--- src/rtl/conf_pad_driver.sv ---
// Pad channel driver: maps each configuration byte to a timed pad output level and output-enable-bar.
// Optional PAD_TURNAROUND_EN holds pad_oeb high for two extra cycles when a channel switches from input to output.
module conf_pad_driver #(
   parameter int NCH     = 3,
   parameter int DIVW    = 16,
   parameter int BURST_N = 4
) (
   input  logic            clk,
   input  logic            rst,
   input  logic            en,
   input  logic [31:0]     conf_in,
   input  logic            conf_upd,
   output logic            upd_ack,
   output logic [NCH-1:0] pad_out,
   output logic [NCH-1:0] pad_oeb,
   output logic [NCH-1:0] busy
);

   typedef enum logic [1:0] {IDLE, ACTIVE, GAP} state_e;
   typedef enum logic [1:0] {M_STATIC, M_SQUARE, M_ONESHOT, M_BURST} mode_e;

   localparam int unsigned DMAX       = DIVW - 1;
   localparam logic [3:0]  BURST_LAST = 4'(BURST_N - 1);

   logic [31:0]     conf_q;
   logic            ack_q;
   logic [NCH-1:0] out_q, out_d;
   logic [DIVW-1:0] cnt_q  [NCH];
   logic [DIVW-1:0] cnt_d  [NCH];
   state_e          st_q   [NCH];
   state_e          st_d   [NCH];
   logic [3:0]      pcnt_q [NCH];
   logic [3:0]      pcnt_d [NCH];
   logic [NCH-1:0] restart;

   function automatic logic [DIVW-1:0] tc_mask(input logic [3:0] div);
      int unsigned e;
      logic [31:0] m;
      e = 32'(div);
      if (e > DMAX) e = DMAX;
      m = (32'd1 << e) - 32'd1;
      return m[DIVW-1:0];
   endfunction

   generate
      if (NCH < 4) begin : g_unused
         logic unused_cfg_bits;
         assign unused_cfg_bits = ^{conf_q[31:8*NCH], conf_in[31:8*NCH]};
      end
   endgenerate

   always_comb begin : next_state
      logic [7:0] old_b;
      logic [7:0] new_b;
      logic       tc;
      logic       lvl;
      logic [3:0] last;
      mode_e      mode;
      old_b = '0;
      new_b = '0;
      tc    = 1'b0;
      lvl   = 1'b0;
      last  = '0;
      mode  = M_STATIC;
      for (int unsigned k = 0; k < NCH; k++) begin
         old_b      = conf_q[8*k +: 8];
         new_b      = conf_in[8*k +: 8];
         restart[k] = conf_upd && (new_b != old_b);
         tc         = (cnt_q[k] == tc_mask(old_b[6:3]));
         // a restarting channel takes its entry behaviour from the incoming byte
         mode       = mode_e'(restart[k] ? new_b[2:1] : old_b[2:1]);
         lvl        = restart[k] ? new_b[0] : old_b[0];
         last       = (mode == M_BURST) ? BURST_LAST : 4'd0;

         cnt_d[k]  = cnt_q[k];
         st_d[k]   = st_q[k];
         pcnt_d[k] = pcnt_q[k];
         out_d[k]  = out_q[k];

         if (restart[k]) begin
            cnt_d[k]  = '0;
            pcnt_d[k] = '0;
            if (mode == M_ONESHOT || mode == M_BURST) begin
               st_d[k]  = ACTIVE;
               out_d[k] = ~lvl;
            end else begin
               st_d[k]  = IDLE;
               out_d[k] = lvl;
            end
         end else if (en) begin
            cnt_d[k] = tc ? '0 : cnt_q[k] + 1'b1;
            case (mode)
               M_SQUARE: begin
                  if (tc) out_d[k] = ~out_q[k];
               end
               M_ONESHOT, M_BURST: begin
                  case (st_q[k])
                     ACTIVE: begin
                        if (tc) begin
                           st_d[k]  = GAP;
                           out_d[k] = lvl;
                        end
                     end
                     GAP: begin
                        if (tc) begin
                           if (pcnt_q[k] == last) begin
                              st_d[k] = IDLE;
                           end else begin
                              st_d[k]   = ACTIVE;
                              out_d[k]  = ~lvl;
                              pcnt_d[k] = pcnt_q[k] + 4'd1;
                           end
                        end
                     end
                     default: ;
                  endcase
               end
               default: ;
            endcase
         end
      end
   end

   always_ff @(posedge clk or negedge rst) begin
      if (!rst) begin
         conf_q <= '1;
         ack_q  <= 1'b0;
         out_q  <= '1;
         for (int unsigned k = 0; k < NCH; k++) begin
            cnt_q[k]  <= '0;
            st_q[k]   <= IDLE;
            pcnt_q[k] <= '0;
         end
      end else begin
         ack_q <= conf_upd;
         if (conf_upd) conf_q <= conf_in;
         out_q <= out_d;
         for (int unsigned k = 0; k < NCH; k++) begin
            cnt_q[k]  <= cnt_d[k];
            st_q[k]   <= st_d[k];
            pcnt_q[k] <= pcnt_d[k];
         end
      end
   end

   assign upd_ack = ack_q;
   assign pad_out = out_q;

   always_comb begin
      busy = '0;
      for (int unsigned k = 0; k < NCH; k++) busy[k] = (st_q[k] != IDLE);
   end

`ifdef PAD_TURNAROUND_EN
   logic [1:0] hold_q [NCH];
   logic [1:0] hold_d [NCH];

   // any update that leaves a channel driving re-arms its hold; releasing to input cancels it
   always_comb begin
      for (int unsigned k = 0; k < NCH; k++) begin
         hold_d[k] = hold_q[k];
         if (conf_upd && !conf_in[8*k+7] && (conf_q[8*k+7] || hold_q[k] != 2'd0))
            hold_d[k] = 2'd2;
         else if (conf_upd && conf_in[8*k+7])
            hold_d[k] = 2'd0;
         else if (hold_q[k] != 2'd0)
            hold_d[k] = hold_q[k] - 2'd1;
      end
   end

   always_ff @(posedge clk or negedge rst) begin
      if (!rst) begin
         for (int unsigned k = 0; k < NCH; k++) hold_q[k] <= '0;
      end else begin
         for (int unsigned k = 0; k < NCH; k++) hold_q[k] <= hold_d[k];
      end
   end

   always_comb begin
      pad_oeb = '0;
      for (int unsigned k = 0; k < NCH; k++)
         pad_oeb[k] = conf_q[8*k+7] | (hold_q[k] != 2'd0);
   end
`else
   always_comb begin
      pad_oeb = '0;
      for (int unsigned k = 0; k < NCH; k++) pad_oeb[k] = conf_q[8*k+7];
   end
`endif

endmodule

--- config.mk ---
export PLATFORM = asap7
export DESIGN_NAME = conf_pad_driver
export DESIGN_NICKNAME = d
export VERILOG_FILES = /design/src/rtl/conf_pad_driver.sv
export SDC_FILE = /design/constraint.sdc
export NUM_CORES = 1
export LEC_CHECK = 0
export ABC_CLOCK_PERIOD_IN_PS = 320
export BUFFER_PORTS_ARGS = -buffer_cell BUFx4_ASAP7_75t_R
export CAP_MARGIN = 20
export CORE_MARGIN = 3
export CORE_UTILIZATION = 35
export CORNER = BC
export DETAILED_ROUTE_END_ITERATION = 16
export PLACE_DENSITY_LB_ADDON = 0.08
export SYNTH_ARGS = -nofsm -noshare
export SYNTH_HDL_FRONTEND = slang
export SYNTH_SLANG_ARGS = --single-unit
--- constraint.sdc ---
# times in ps, capacitances in fF
create_clock -name clk -period 320 [get_ports clk]
set_clock_uncertainty 10 [all_clocks]
set_input_delay 32 -clock clk [delete_from_list [all_inputs] [get_ports clk]]
set_output_delay 32 -clock clk [all_outputs]
set_load 2 [all_outputs]
# Word-level counts from Yosys, hierarchy flattened
# Cells that the tools add are included.
# classes
bitwise_logic	6
n_eq_ne	48
shifts	3
n_mux	87
n_addsub	9
reduce_logical	39
n_div	0
n_mul	0
order_cmp	0
# op_table
operator	count
16-bit two-way mux	9
4-bit two-way mux	18
16-bit by 1-bit adder with 16-bit output, second input constant	3
16-bit equality test	3
1-bit by 4-bit left shift with 16-bit output, first input constant	3
16-bit by 1-bit subtractor with 16-bit output, second input constant	3
2-bit two-way mux	21
4-bit != test, second input constant	9
1-bit two-way mux	30
5-bit AND reduction	6
2-bit nonzero test	15
3-bit != test, second input constant	9
8-bit != test	3
7-bit AND reduction	3
2-bit equality test, second input constant	9
3-bit nonzero test	6
4-bit by 1-bit adder with 4-bit output, second input constant	3
2-bit by 1-bit equality test with 1-bit output, second input constant	6
4-bit by 2-bit equality test with 1-bit output	3
4-bit by 3-bit != test with 1-bit output, second input constant	3
1-bit case mux with 2 select lines	6
2-bit case mux with 2 select lines	3
2-bit != test, second input constant	3
1-bit NOT	6
other kinds (3)	9
# totals
rom_bits	0
out_inout_bits	10
latchBits	0
wordCells	206
ram_bits	0
memories	0
ff_bits	94

# Depth between registers and ports, before layout
# Gate-level depths: netlist of run 1.
# depth
depth_word	12
ltp_mapped	11
depth_no_buf	8

# Least setup slack after synthesis of run 1
# OpenSTA, ideal clock, no wires.
# synth_timing
kind	register to register
from	reg conf_q[21]
to	reg pcnt_q[1] in the netlist's numbering
path_stages_with_launch	10
arrival_time_ps	259.1
t_required_ps	295.1
path_slack_ps	36.0
cell_sequence	DFFASRHQNx1 > BUFx3 > OR5x1 > INVx1 > AO211x2 > AND4x1 > AND3x1 > NOR2x1 > OR5x1 > NAND2x1
# synth_between
elab_chain_len	8
# synth_lines
item	line_no	rtl
start: declaration	25	logic [31:0] conf_q;
start signal: assignment	136	if (conf_upd) conf_q <= conf_in;
parallel branches: the longest is 8 deep, another holds 16-bit by 1-bit subtractor with 16-bit output	n/a	
end signal: indexed assignment	141	pcnt_q[k] <= pcnt_d[k];
end: declaration	32	logic [3:0] pcnt_q [NCH];
# Parallel ways; which one is timed is not known.
# A chain may end at the register's enable or synchronous reset.

# Final worst setup path of run 1
# layout_timing
from	reg conf_q[5]
to	reg pcnt_q[10] in the netlist's numbering
# The elaborated chain is that of the path after synthesis.

==> results.json, run 1 <==
{
  "yosys_warnings": 1,
  "synth-simple-area-share_pct": 26.30,
  "viasPerCell": 7.010,
  "synth_seq_cells": 94,
  "finalWorstSetupSlack_ps": 7.982,
  "tns_ps": 0,
  "yosys.cell_types.count": 41,
  "yosysSeqAreaShare_pct": 35.32,
  "grt_util_all_layers_pct": 4.843,
  "p_leak_nw": 59.37,
  "rows": 61,
  "worstMarginPinSlew_ps": 164.6,
  "drc": 0,
  "layoutNonFillerInstCount": 1052,
  "synth_compound_area_share_pct": 22.56,
  "layout-drive-gt1-share_pct": 32.47,
  "synth_xor_xnor_area_share_pct": 9.076,
  "io_pins": 46,
  "first_pass_iters": 3,
  "dp_slack_ps": 4.458,
  "portBuffers": 37,
  "worst_ep_arrival_time_ps": 341,
  "ir_drop_mv": 2.980,
  "area_delta_synth_final_pct": 15.44,
  "synth_comb_area_leader": "simple AND/OR/NAND/NOR gates",
  "start_util_pct": 36.24,
  "slew_headroom_pct": 48.55,
  "p_per_area_mw_per_mm2": 8963,
  "synthTopCellsByArea": "DFFASRHQNx1 35%, XNOR2x2 6.4%, AO21x1 6.0%",
  "wl_mm": 2.134,
  "die-area_um2": 527.9,
  "drtAntennaViolNets": 0,
  "drt-initial-drc-count": 149,
  "critPathKind": "reg -> reg",
  "hp-class": "in -> async",
  "status": "finished clean",
  "overflow": 0,
  "synth_area_um2": 100.9,
  "crit_path_end_kind": "flip-flop",
  "yosysTopAreaCell": "DFFASRHQNx1",
  "vias": 7374,
  "die_width_um": 22.98,
  "design.core.area_um2": 278.4,
  "synth_top_area_share_pct": 35.32,
  "clkLatencyLatePin_ps": 51,
  "path_clk_slew_ps": 23,
  "yosys_most_used_dff": "DFFASRHQNx1",
  "grt_pass1_vias": 7017,
  "whs_ps": 3.212,
  "synth_cells": 752,
  "crit_required_ps": 349,
  "maxCapViolCount": 0,
  "synth_fa_ha_area_share_pct": 0,
  "reg2reg_depth": 9,
  "grt_max_degree": 67,
  "place_inst": 991,
  "finalWeightedCongestion": 0.5509,
  "fmax_ghz": 3.205,
  "rsz0062_at_grt": "false",
  "root_buffer": "BUFx4",
  "worst-path-max-fanout": 11,
  "tritoncts": "done",
  "fin_crit_ps": 312.0,
  "numCtsBuffers": 9,
  "diodes": 0,
  "drv_slew": 0,
  "fp.dieH_um": 22.98,
  "clock-sinks": 94,
  "grt_pass1_wl_mm": 3.459,
  "avgSynthCellArea_um2": 0.1341,
  "dpl.hpwl_mm": 1.595,
  "period_share_pct": 97.51,
  "hold_viol": 0,
  "utilization_pct": 41.83,
  "nets": 962,
  "worst_setup_path_start_kind": "flip-flop",
  "htree_levels": 3,
  "clk_path_buf_depth": 2,
  "finalSetupViolations": 0,
  "wl_per_cell_um": 2.029,
  "async_flop_share_pct": 100.0
}
## synthesized netlist by cell type (2+ instances only)
master,n
XOR2x2,16
OA21x2,33
AOI22x1,4
NOR3x1,3
OAI21x1,32
OAI22x1,6
OR4x1,22
AOI211x1,6
OR5x1,11
OR2x2,14
BUFx3,5
AND4x1,20
BUFx4f,3
BUFx2,33
AND5x1,6
AND3x1,30
AO211x2,2
AOI21x1,10
OR3x1,35
XNOR2x2,40
NAND2x1,51
AO21x1,69
DFFASRHQNx1,94
BUFx6f,4
INVx1,68
AO32x1,10
OA211x2,17
AO31x2,4
NAND2x2,2
NOR2x1,50
AO221x1,2
AND2x2,37
OA31x2,2
AO22x1,4
## critical path: stages (launching register included)
cell	delay, ps
DFFASRHQNx1	63
BUFx3	31
AOI211x1	15
AOI21x1	9
OR3x1	21
AO32x1	26
OR4x2	46
OR5x1	38
XOR2x2	25
AND2x2	14
## final timing paths
check | from | to | slack, ps
setup / recovery | conf_q[5]$_DFFE_PN1P_ | pcnt_q[10]$_DFFE_PN0P_ | 8
hold / removal | rst | cnt_q[36]$_DFFE_PN0P_ | 3
setup reg to reg | conf_q[5]$_DFFE_PN1P_ | pcnt_q[10]$_DFFE_PN0P_ | 8
hold reg to reg | cnt_q[19]$_DFFE_PN0P_ | cnt_q[19]$_DFFE_PN0P_ | 33
max in group asynchronous | rst | cnt_q[1]$_DFFE_PN0P_ | 208
min in group clk | en | cnt_q[0]$_DFFE_PN0P_ | 4
## timing repair
action	CTS	global route
gates resized for setup	0	1
setup endpoints to repair	1	4
pin swaps	0	1
endpoints found under the hold margin	31	0
hold buffers	45	0
setup buffers	1	0
## per-stage QoR
| stage | area, µm² | power (W) |
|---|---|---|
| after floorplan | 104.9 | 0.0007015 |
| after global routing | 116.5 | 0.001088 |
| after CTS | 116.4 | 0.001054 |
| after detailed placement | 111.5 | 0.0007787 |
| final | 116.5 | 0.001044 |
| after global placement | 111.5 | 0.0007744 |
## where the power goes
group | leakage, nW | switching, W | internal, W
sequential | 9.97 | 0.0000440 | 0.000331
combinational | 48.2 | 0.000205 | 0.000200
clock | 1.23 | 0.000162 | 0.000101
total | 59.4 | 0.000411 | 0.000633
## final cells by class
type,count,area (µm²)
Tap cell,122,3.558
Timing Repair Buffer,115,10.12
Tie cell,94,4.112
Clock inverter,4,0.3645
Inverter,68,2.974
Sequential cell,94,35.63
Multi-Input combinational cell,544,58.47
Fill cell,1377,161.9
Clock buffer,11,1.225
## kinds of logic after synthesis
kind of cell              after synthesis
DFF                                    94
xor gates and xnor gates               57
and+or+nand+nor                       285
other                                   1
buffers and inverters                 113
AOI/OAI and AO/OA                     202
## routing by layer
metal | GRT usage, % | vias up | wire length [µm]
M1 | - | 2875 | -
M2 | 10.97 | 4193 | 888
M3 | 9.832 | 269 | 1056
M4 | 1.271 | 37 | 126
M5 | 1.388 | 0 | 62
M6 | 0 | 0 | 0
M7 | 0 | - | 0
## sequential cells by signal, indices dropped and copies added (netlist names)
register and count:
pcnt_q 12, st_q 6, pad_out 3, upd_ack 1, conf_q 24, cnt_q 48
## layout by cell type, fill, tap and decap left out, types with 2 or more instances in the layout
cell type,n
NOR2x1,50
BUFx3,30
XOR2x2,16
OR5x1,11
AO221x1,2
AO22x1,4
AND5x1,6
OR3x1,35
BUFx2,46
NOR3x1,3
AO32x1,10
TIEHIx1,94
AO21x1,69
NAND2x2,2
AOI22x1,4
AOI211x1,6
AND3x1,30
OR2x2,14
OA31x2,2
XNOR2x2,40
OA21x2,33
OR4x1,21
AO31x2,4
BUFx4,46
AND4x1,20
BUFx6f,3
INVx5,2
OAI21x1,32
AOI21x1,10
OA211x2,17
AND2x2,37
OAI22x1,6
NAND2x1,51
AO211x2,2
INVx1,68
DFFASRHQNx1,94
Power figures use the tool's default switching activity.
==> inputs of run 2 (changes only) <==
==> constraint.sdc (replaced) <==
# times in ps, capacitances in fF
create_clock -name clk -period 320 [get_ports clk]
set_clock_uncertainty 10 [all_clocks]
set_input_delay 48 -clock clk [delete_from_list [all_inputs] [get_ports clk]]
set_output_delay 48 -clock clk [all_outputs]
set_load 2 [all_outputs]
==> run 2 against run 1 <==
Against the previous run:
- sequential share of layout area up 0.67 points
- largest power group unchanged
- power about the same
- global-route usage down 0.066 points
- critical path depth up 1
- via count down 3.2%
- fmax up 2.3%
- register-to-register slack better by 7 ps
- flip-flop and latch count unchanged
- largest cell class unchanged
==> results.json, run 2 (synthesis gave the netlist of run 1 again) <==
{
  "status": "finished clean",
  "hold_viol": 0,
  "nets": 920,
  "rsz0062_at_grt": "false",
  "p_int_w": 0.0006364,
  "drv_slew": 0,
  "crit_path_end_kind": "flip-flop",
  "first_pass_iters": 4,
  "multiInputGateArea_um2": 58.47,
  "fp.dieH_um": 22.98,
  "registers.top_by_ff_count": "cnt_q",
  "worstHoldEndpoint": "conf_q[20]$_DFFE_PN1P_",
  "root_buffer": "BUFx4",
  "grt_util_all_layers_pct": 4.777,
  "vias": 7141,
  "tritoncts": "done",
  "drtAntennaViolNets": 0,
  "slew_headroom_pct": 44.47,
  "area_delta_synth_final_pct": 12.96,
  "p_per_area_mw_per_mm2": 9155,
  "timing.rr.start": "conf_q[6]$_DFFE_PN1P_",
  "io_pins": 46,
  "cp_cell_sequence": "BUFx3, NOR2x1, AO32x1, OR4x1, OR3x1, OR4x2, BUFx3, NAND2x2, NAND2x2, OA211x2",
  "largest_reg_flops": 48,
  "r2r-end": "cnt_q[42]$_DFFE_PN0P_",
  "worst_setup_path_start_kind": "flip-flop",
  "numCtsBuffers": 9,
  "seq_area_um2": 35.63,
  "sw_frac_of_total_pct": 39.00,
  "n_fill_cell": 1388,
  "drc": 0,
  "dpl.hpwl_mm": 1.598,
  "die-area_um2": 527.9,
  "drt-initial-drc-count": 186,
  "layout-drive-gt1-share_pct": 29.28,
  "rows": 61,
  "wl_m3_mm": 1.044,
  "fmax_ghz": 3.277,
  "final_cell_area_um2": 114.0,
  "r2r_slack_ps": 15,
  "p_comb_share_pct": 38.0,
  "ir_drop_mv": 2.947,
  "wl_mm": 2.102,
  "net-switching-power_w": 0.0004068,
  "crit_required_ps": 356,
  "critPathKind": "reg -> reg",
  "diodes": 0,
  "p_seq_share_pct": 35.8,
  "top_regs": "cnt_q (48), conf_q (24), pcnt_q (12)",
  "die_width_um": 22.98,
  "finalSetupViolations": 0,
  "fin_crit_ps": 305.1,
  "grt_pass1_vias": 6720,
  "layoutNonFillerInstCount": 1010,
  "grt_pass1_wl_mm": 3.374,
  "overflow": 0,
  "place_area_um2": 111.5,
  "path_clk_slew_ps": 23,
  "drt-m2-wl_um": 857,
  "maxCapViolCount": 0,
  "utilization_pct": 40.94,
  "place_inst": 990,
  "viasPerCell": 7.070,
  "design.core.area_um2": 278.4,
  "wl_per_cell_um": 2.081,
  "grt_max_degree": 56,
  "hold_depth": 2,
  "clkPwrFrac_pct": 26.1,
  "clock-sinks": 94,
  "final_cell_mix": "94 x DFFASRHQNx1, 94 x TIEHIx1, 69 x AO21x1, 68 x INVx1, 51 x NAND2x1",
  "start_util_pct": 36.24,
  "crit_path_top_delay_cell": "DFFASRHQNx1",
  "worstMarginPinSlew_ps": 177.7,
  "worst-path-max-fanout": 9,
  "reg2reg_depth": 10,
  "hp-class": "in -> reg",
  "htree_levels": 3,
  "clk_path_buf_depth": 2,
  "finalWeightedCongestion": 0.5399,
  "worst_ep_arrival_time_ps": 341,
  "detailroute.wirelength.m4_um": 153,
  "period_share_pct": 95.35,
  "slowest_delay_ps": 53,
  "tns_ps": 0,
  "p_leak_nw": 58.04,
  "portBuffers": 37,
  "clkLatencyLatePin_ps": 51,
  "min_from": "conf_in[20]"
}
## run 2: cell types whose count changed in the layout (fill, tap and decap cells not counted)
cell and delta:
INVx3 +1, INVx5 -2, CKINVDCx5p33 +1, BUFx3 -1, BUFx8 +1, BUFx6f +4
BUFx2 -46
## run 2: per-layer routing
layer	track usage (%)	up-vias	part of all wire (%)
M7	0	-	0
M6	0	0	0
M5	1.104	0	2.2
M4	1.539	44	7.3
M3	9.627	294	50
M2	10.88	4013	41
M1	-	2790	-
## run 2: worst max path at each step
stage	startpoint	to	slack (ps)	depth (start not counted)
floorplan	conf_q[21]$_DFFE_PN1P_	pcnt_q[1]$_DFFE_PN0P_	36	9
global placement	conf_q[4]$_DFFE_PN1P_	cnt_q[42]$_DFFE_PN0P_	9	9
detailed placement	conf_q[4]$_DFFE_PN1P_	cnt_q[42]$_DFFE_PN0P_	8	9
CTS	conf_q[4]$_DFFE_PN1P_	cnt_q[42]$_DFFE_PN0P_	2	9
global route	conf_q[6]$_DFFE_PN1P_	cnt_q[42]$_DFFE_PN0P_	3	10
finish	conf_q[6]$_DFFE_PN1P_	cnt_q[42]$_DFFE_PN0P_	15	10
## run 2: what timing repair did
action | in CTS | in global routing
endpoints found under the setup margin | 0 | 2
hold buffers | 0 | 0
setup buffers | 0 | 5
resized for setup | 0 | 1
## run 2: metrics by stage
stage,setup WS [ps],hold slack (ps),power [W]
after CTS,1.866,1.212,0.001050
after global routing,2.566,0.1002,0.001088
after global placement,8.657,32.52,0.0007740
final,14.87,3.187,0.001043
after detailed placement,7.652,33.19,0.0007775
after floorplan,35.99,12.21,0.0007015
## run 2: critical path: cells and delay by family, from the launching register on
kind | cells | cell delay, ps
and+or+nand+nor | 6 | 133
AOI/OAI and AO/OA | 2 | 54
DFF | 1 | 53
buffers and inverters | 2 | 46
## run 2: area by class of cell
cell class,instances,area share (%)
Clock buffer,11,1.164
Clock inverter,4,0.4862
Inverter,68,2.610
Multi-Input combinational cell,544,51.31
Sequential cell,94,31.27
Tap cell,122,3.122
Tie cell,94,3.608
Timing Repair Buffer,73,6.436
## run 2: power by group through the flow
stage | logic, W | clock network [W] | registers (W)
2_1_floorplan | 0.000327 | 0 | 0.000375
3_3_place_gp | 0.000387 | 0 | 0.000387
3_5_place_dp | 0.000390 | 0 | 0.000388
4_1_cts | 0.000391 | 0.000281 | 0.000378
5_1_grt | 0.000418 | 0.000292 | 0.000377
6_report | 0.000397 | 0.000272 | 0.000374
==> inputs of run 3 (changes only) <==
--- a/config.mk
+++ b/config.mk
@@ -13,6 +13,7 @@
 export CORNER = BC
 export DETAILED_ROUTE_END_ITERATION = 16
 export PLACE_DENSITY_LB_ADDON = 0.08
+export RECOVER_POWER = 50
 export SYNTH_ARGS = -nofsm -noshare
 export SYNTH_HDL_FRONTEND = slang
 export SYNTH_SLANG_ARGS = --single-unit
==> run 3 against run 2 <==
Against the previous run:
- global-route usage unchanged
- routed wire length about the same
- critical path depth is the same
- first-iteration DRC count unchanged
- register-to-register slack about the same
==> results.json, run 3 (synthesis gave the netlist of run 1 again) <==
{
  "area_delta_synth_final_pct": 12.79,
  "registers.top_by_ff_count": "cnt_q",
  "finalWorstSetupSlack_ps": 14.83,
  "use_m2_pct": 10.88,
  "htree_levels": 3,
  "grt_pass1_wl_mm": 3.374,
  "finalSetupViolations": 0,
  "root_buffer": "BUFx4",
  "whs_ps": 3.241,
  "start_util_pct": 36.24,
  "rsz0062_at_grt": "false",
  "largest_reg_flops": 48,
  "top_regs": "cnt_q (48), conf_q (24), pcnt_q (12)",
  "worst-path-max-fanout": 9,
  "dpl.hpwl_mm": 1.598,
  "vias": 7138,
  "gr-max-usage-layer": "M2",
  "p_per_area_mw_per_mm2": 9163,
  "use_m3_pct": 9.627,
  "dp_slack_ps": 7.652,
  "design.core.area_um2": 278.4,
  "overflow": 0,
  "period_share_pct": 95.36,
  "rows": 61,
  "maxCapViolCount": 0,
  "final_cell_mix": "94 x DFFASRHQNx1, 94 x TIEHIx1, 69 x AO21x1, 68 x INVx1, 51 x NAND2x1",
  "fmax_ghz": 3.277,
  "critPathKind": "reg -> reg",
  "clock-sinks": 94,
  "viasPerCell": 7.067,
  "drt-initial-drc-count": 186,
  "wl_mm": 2.103,
  "drtAntennaViolNets": 0,
  "ir_drop_mv": 2.948,
  "tritoncts": "done",
  "grt_use_m4_pct": 1.539,
  "portBuffers": 37,
  "status": "finished clean",
  "drv_slew": 0,
  "ctsHoldBuffers": 0,
  "r2r_slack_ps": 15,
  "clk_path_buf_depth": 2,
  "die-area_um2": 527.9,
  "worst_setup_path_start_kind": "flip-flop",
  "grt_util_all_layers_pct": 4.777,
  "grt_max_degree": 56,
  "fp.dieH_um": 22.98,
  "slew_headroom_pct": 18.55,
  "finalWeightedCongestion": 0.5399,
  "diodes": 0,
  "path_clk_slew_ps": 23,
  "nets": 920,
  "worst_ep_arrival_time_ps": 341,
  "tns_ps": 0,
  "die_width_um": 22.98,
  "wl_per_cell_um": 2.082,
  "first_pass_iters": 4,
  "crit_path_end_kind": "flip-flop",
  "numCtsBuffers": 9,
  "io_pins": 46,
  "grt_pass1_vias": 6720,
  "hold_viol": 0,
  "hp-class": "in -> reg",
  "worstMarginPinSlew_ps": 260.6,
  "p_leak_nw": 57.82,
  "finalPower_w": 0.001043,
  "layout-drive-gt1-share_pct": 29.28,
  "clkLatencyLatePin_ps": 51,
  "drc": 0,
  "crit_required_ps": 356,
  "fin_crit_ps": 305.2
}
[run 3: cell count changes in the layout (fill, tap and decap cells not counted)]
| cell | delta |
|---|---|
| BUFx4 | -2 |
| BUFx3 | -3 |
| BUFx6f | -1 |
| BUFx2 | +6 |
[run 3: power by group]
| group | internal (W) | total, W | switching, W | leakage [nW] |
|---|---|---|---|---|
| clock network | 0.000111 | 0.000272 | 0.000161 | 1.32 |
| registers | 0.000331 | 0.000374 | 0.0000427 | 9.97 |
| logic | 0.000193 | 0.000396 | 0.000203 | 46.5 |
[run 3: worst max-delay path: stages (launching register included)]
cell and delay [ps]:
DFFASRHQNx1 53, BUFx3 24, NOR2x1 11, AO32x1 22, OR4x1 29, OR3x1 21, OR4x2 41, BUFx3 21
NAND2x2 18, NAND2x2 13, OA211x2 32
[run 3: worst paths after layout]
kind | from | to | cells past startpoint
min in group asynchronous | rst | cnt_q[36]$_DFFE_PN0P_ | 1
hold reg to reg | cnt_q[19]$_DFFE_PN0P_ | cnt_q[19]$_DFFE_PN0P_ | 1
setup / recovery | conf_q[6]$_DFFE_PN1P_ | cnt_q[42]$_DFFE_PN0P_ | 10
setup reg to reg | conf_q[6]$_DFFE_PN1P_ | cnt_q[42]$_DFFE_PN0P_ | 10
hold / removal | conf_in[20] | conf_q[20]$_DFFE_PN1P_ | 2
max in group asynchronous | rst | cnt_q[25]$_DFFE_PN0P_ | 2
[run 3: what timing repair did]
item,CTS,global route
setup buffers,0,5
setup endpoints to repair,0,2
resized for setup,0,1
[run 3: final cells by class]
type	instances	area, µm²
clock buffer	11	1.327
tap	122	3.558
fill	1390	164.6
tie	94	4.112
sequential	94	35.63
multi-input combinational	544	58.47
clock inverter	4	0.5540
inverter	68	2.974
timing repair buffer	73	7.159
[run 3: metrics by stage]
step / instance area (µm²) / cells / util [%]
after floorplan: 104.9 / 845 / -
after detailed placement: 111.5 / 990 / 40.04
final: 113.8 / 1010 / 40.87
after global placement: 111.5 / 990 / 40.04
after CTS: 113.3 / 1005 / 40.71
after global routing: 113.8 / 1010 / 40.87
[run 3: layer usage]
layer  share of wire [%]  wire, µm
M3                    50      1045
M4                   7.2       152
M2                    41       859
M5                   2.2        46
M7                     0         0
M6                     0         0
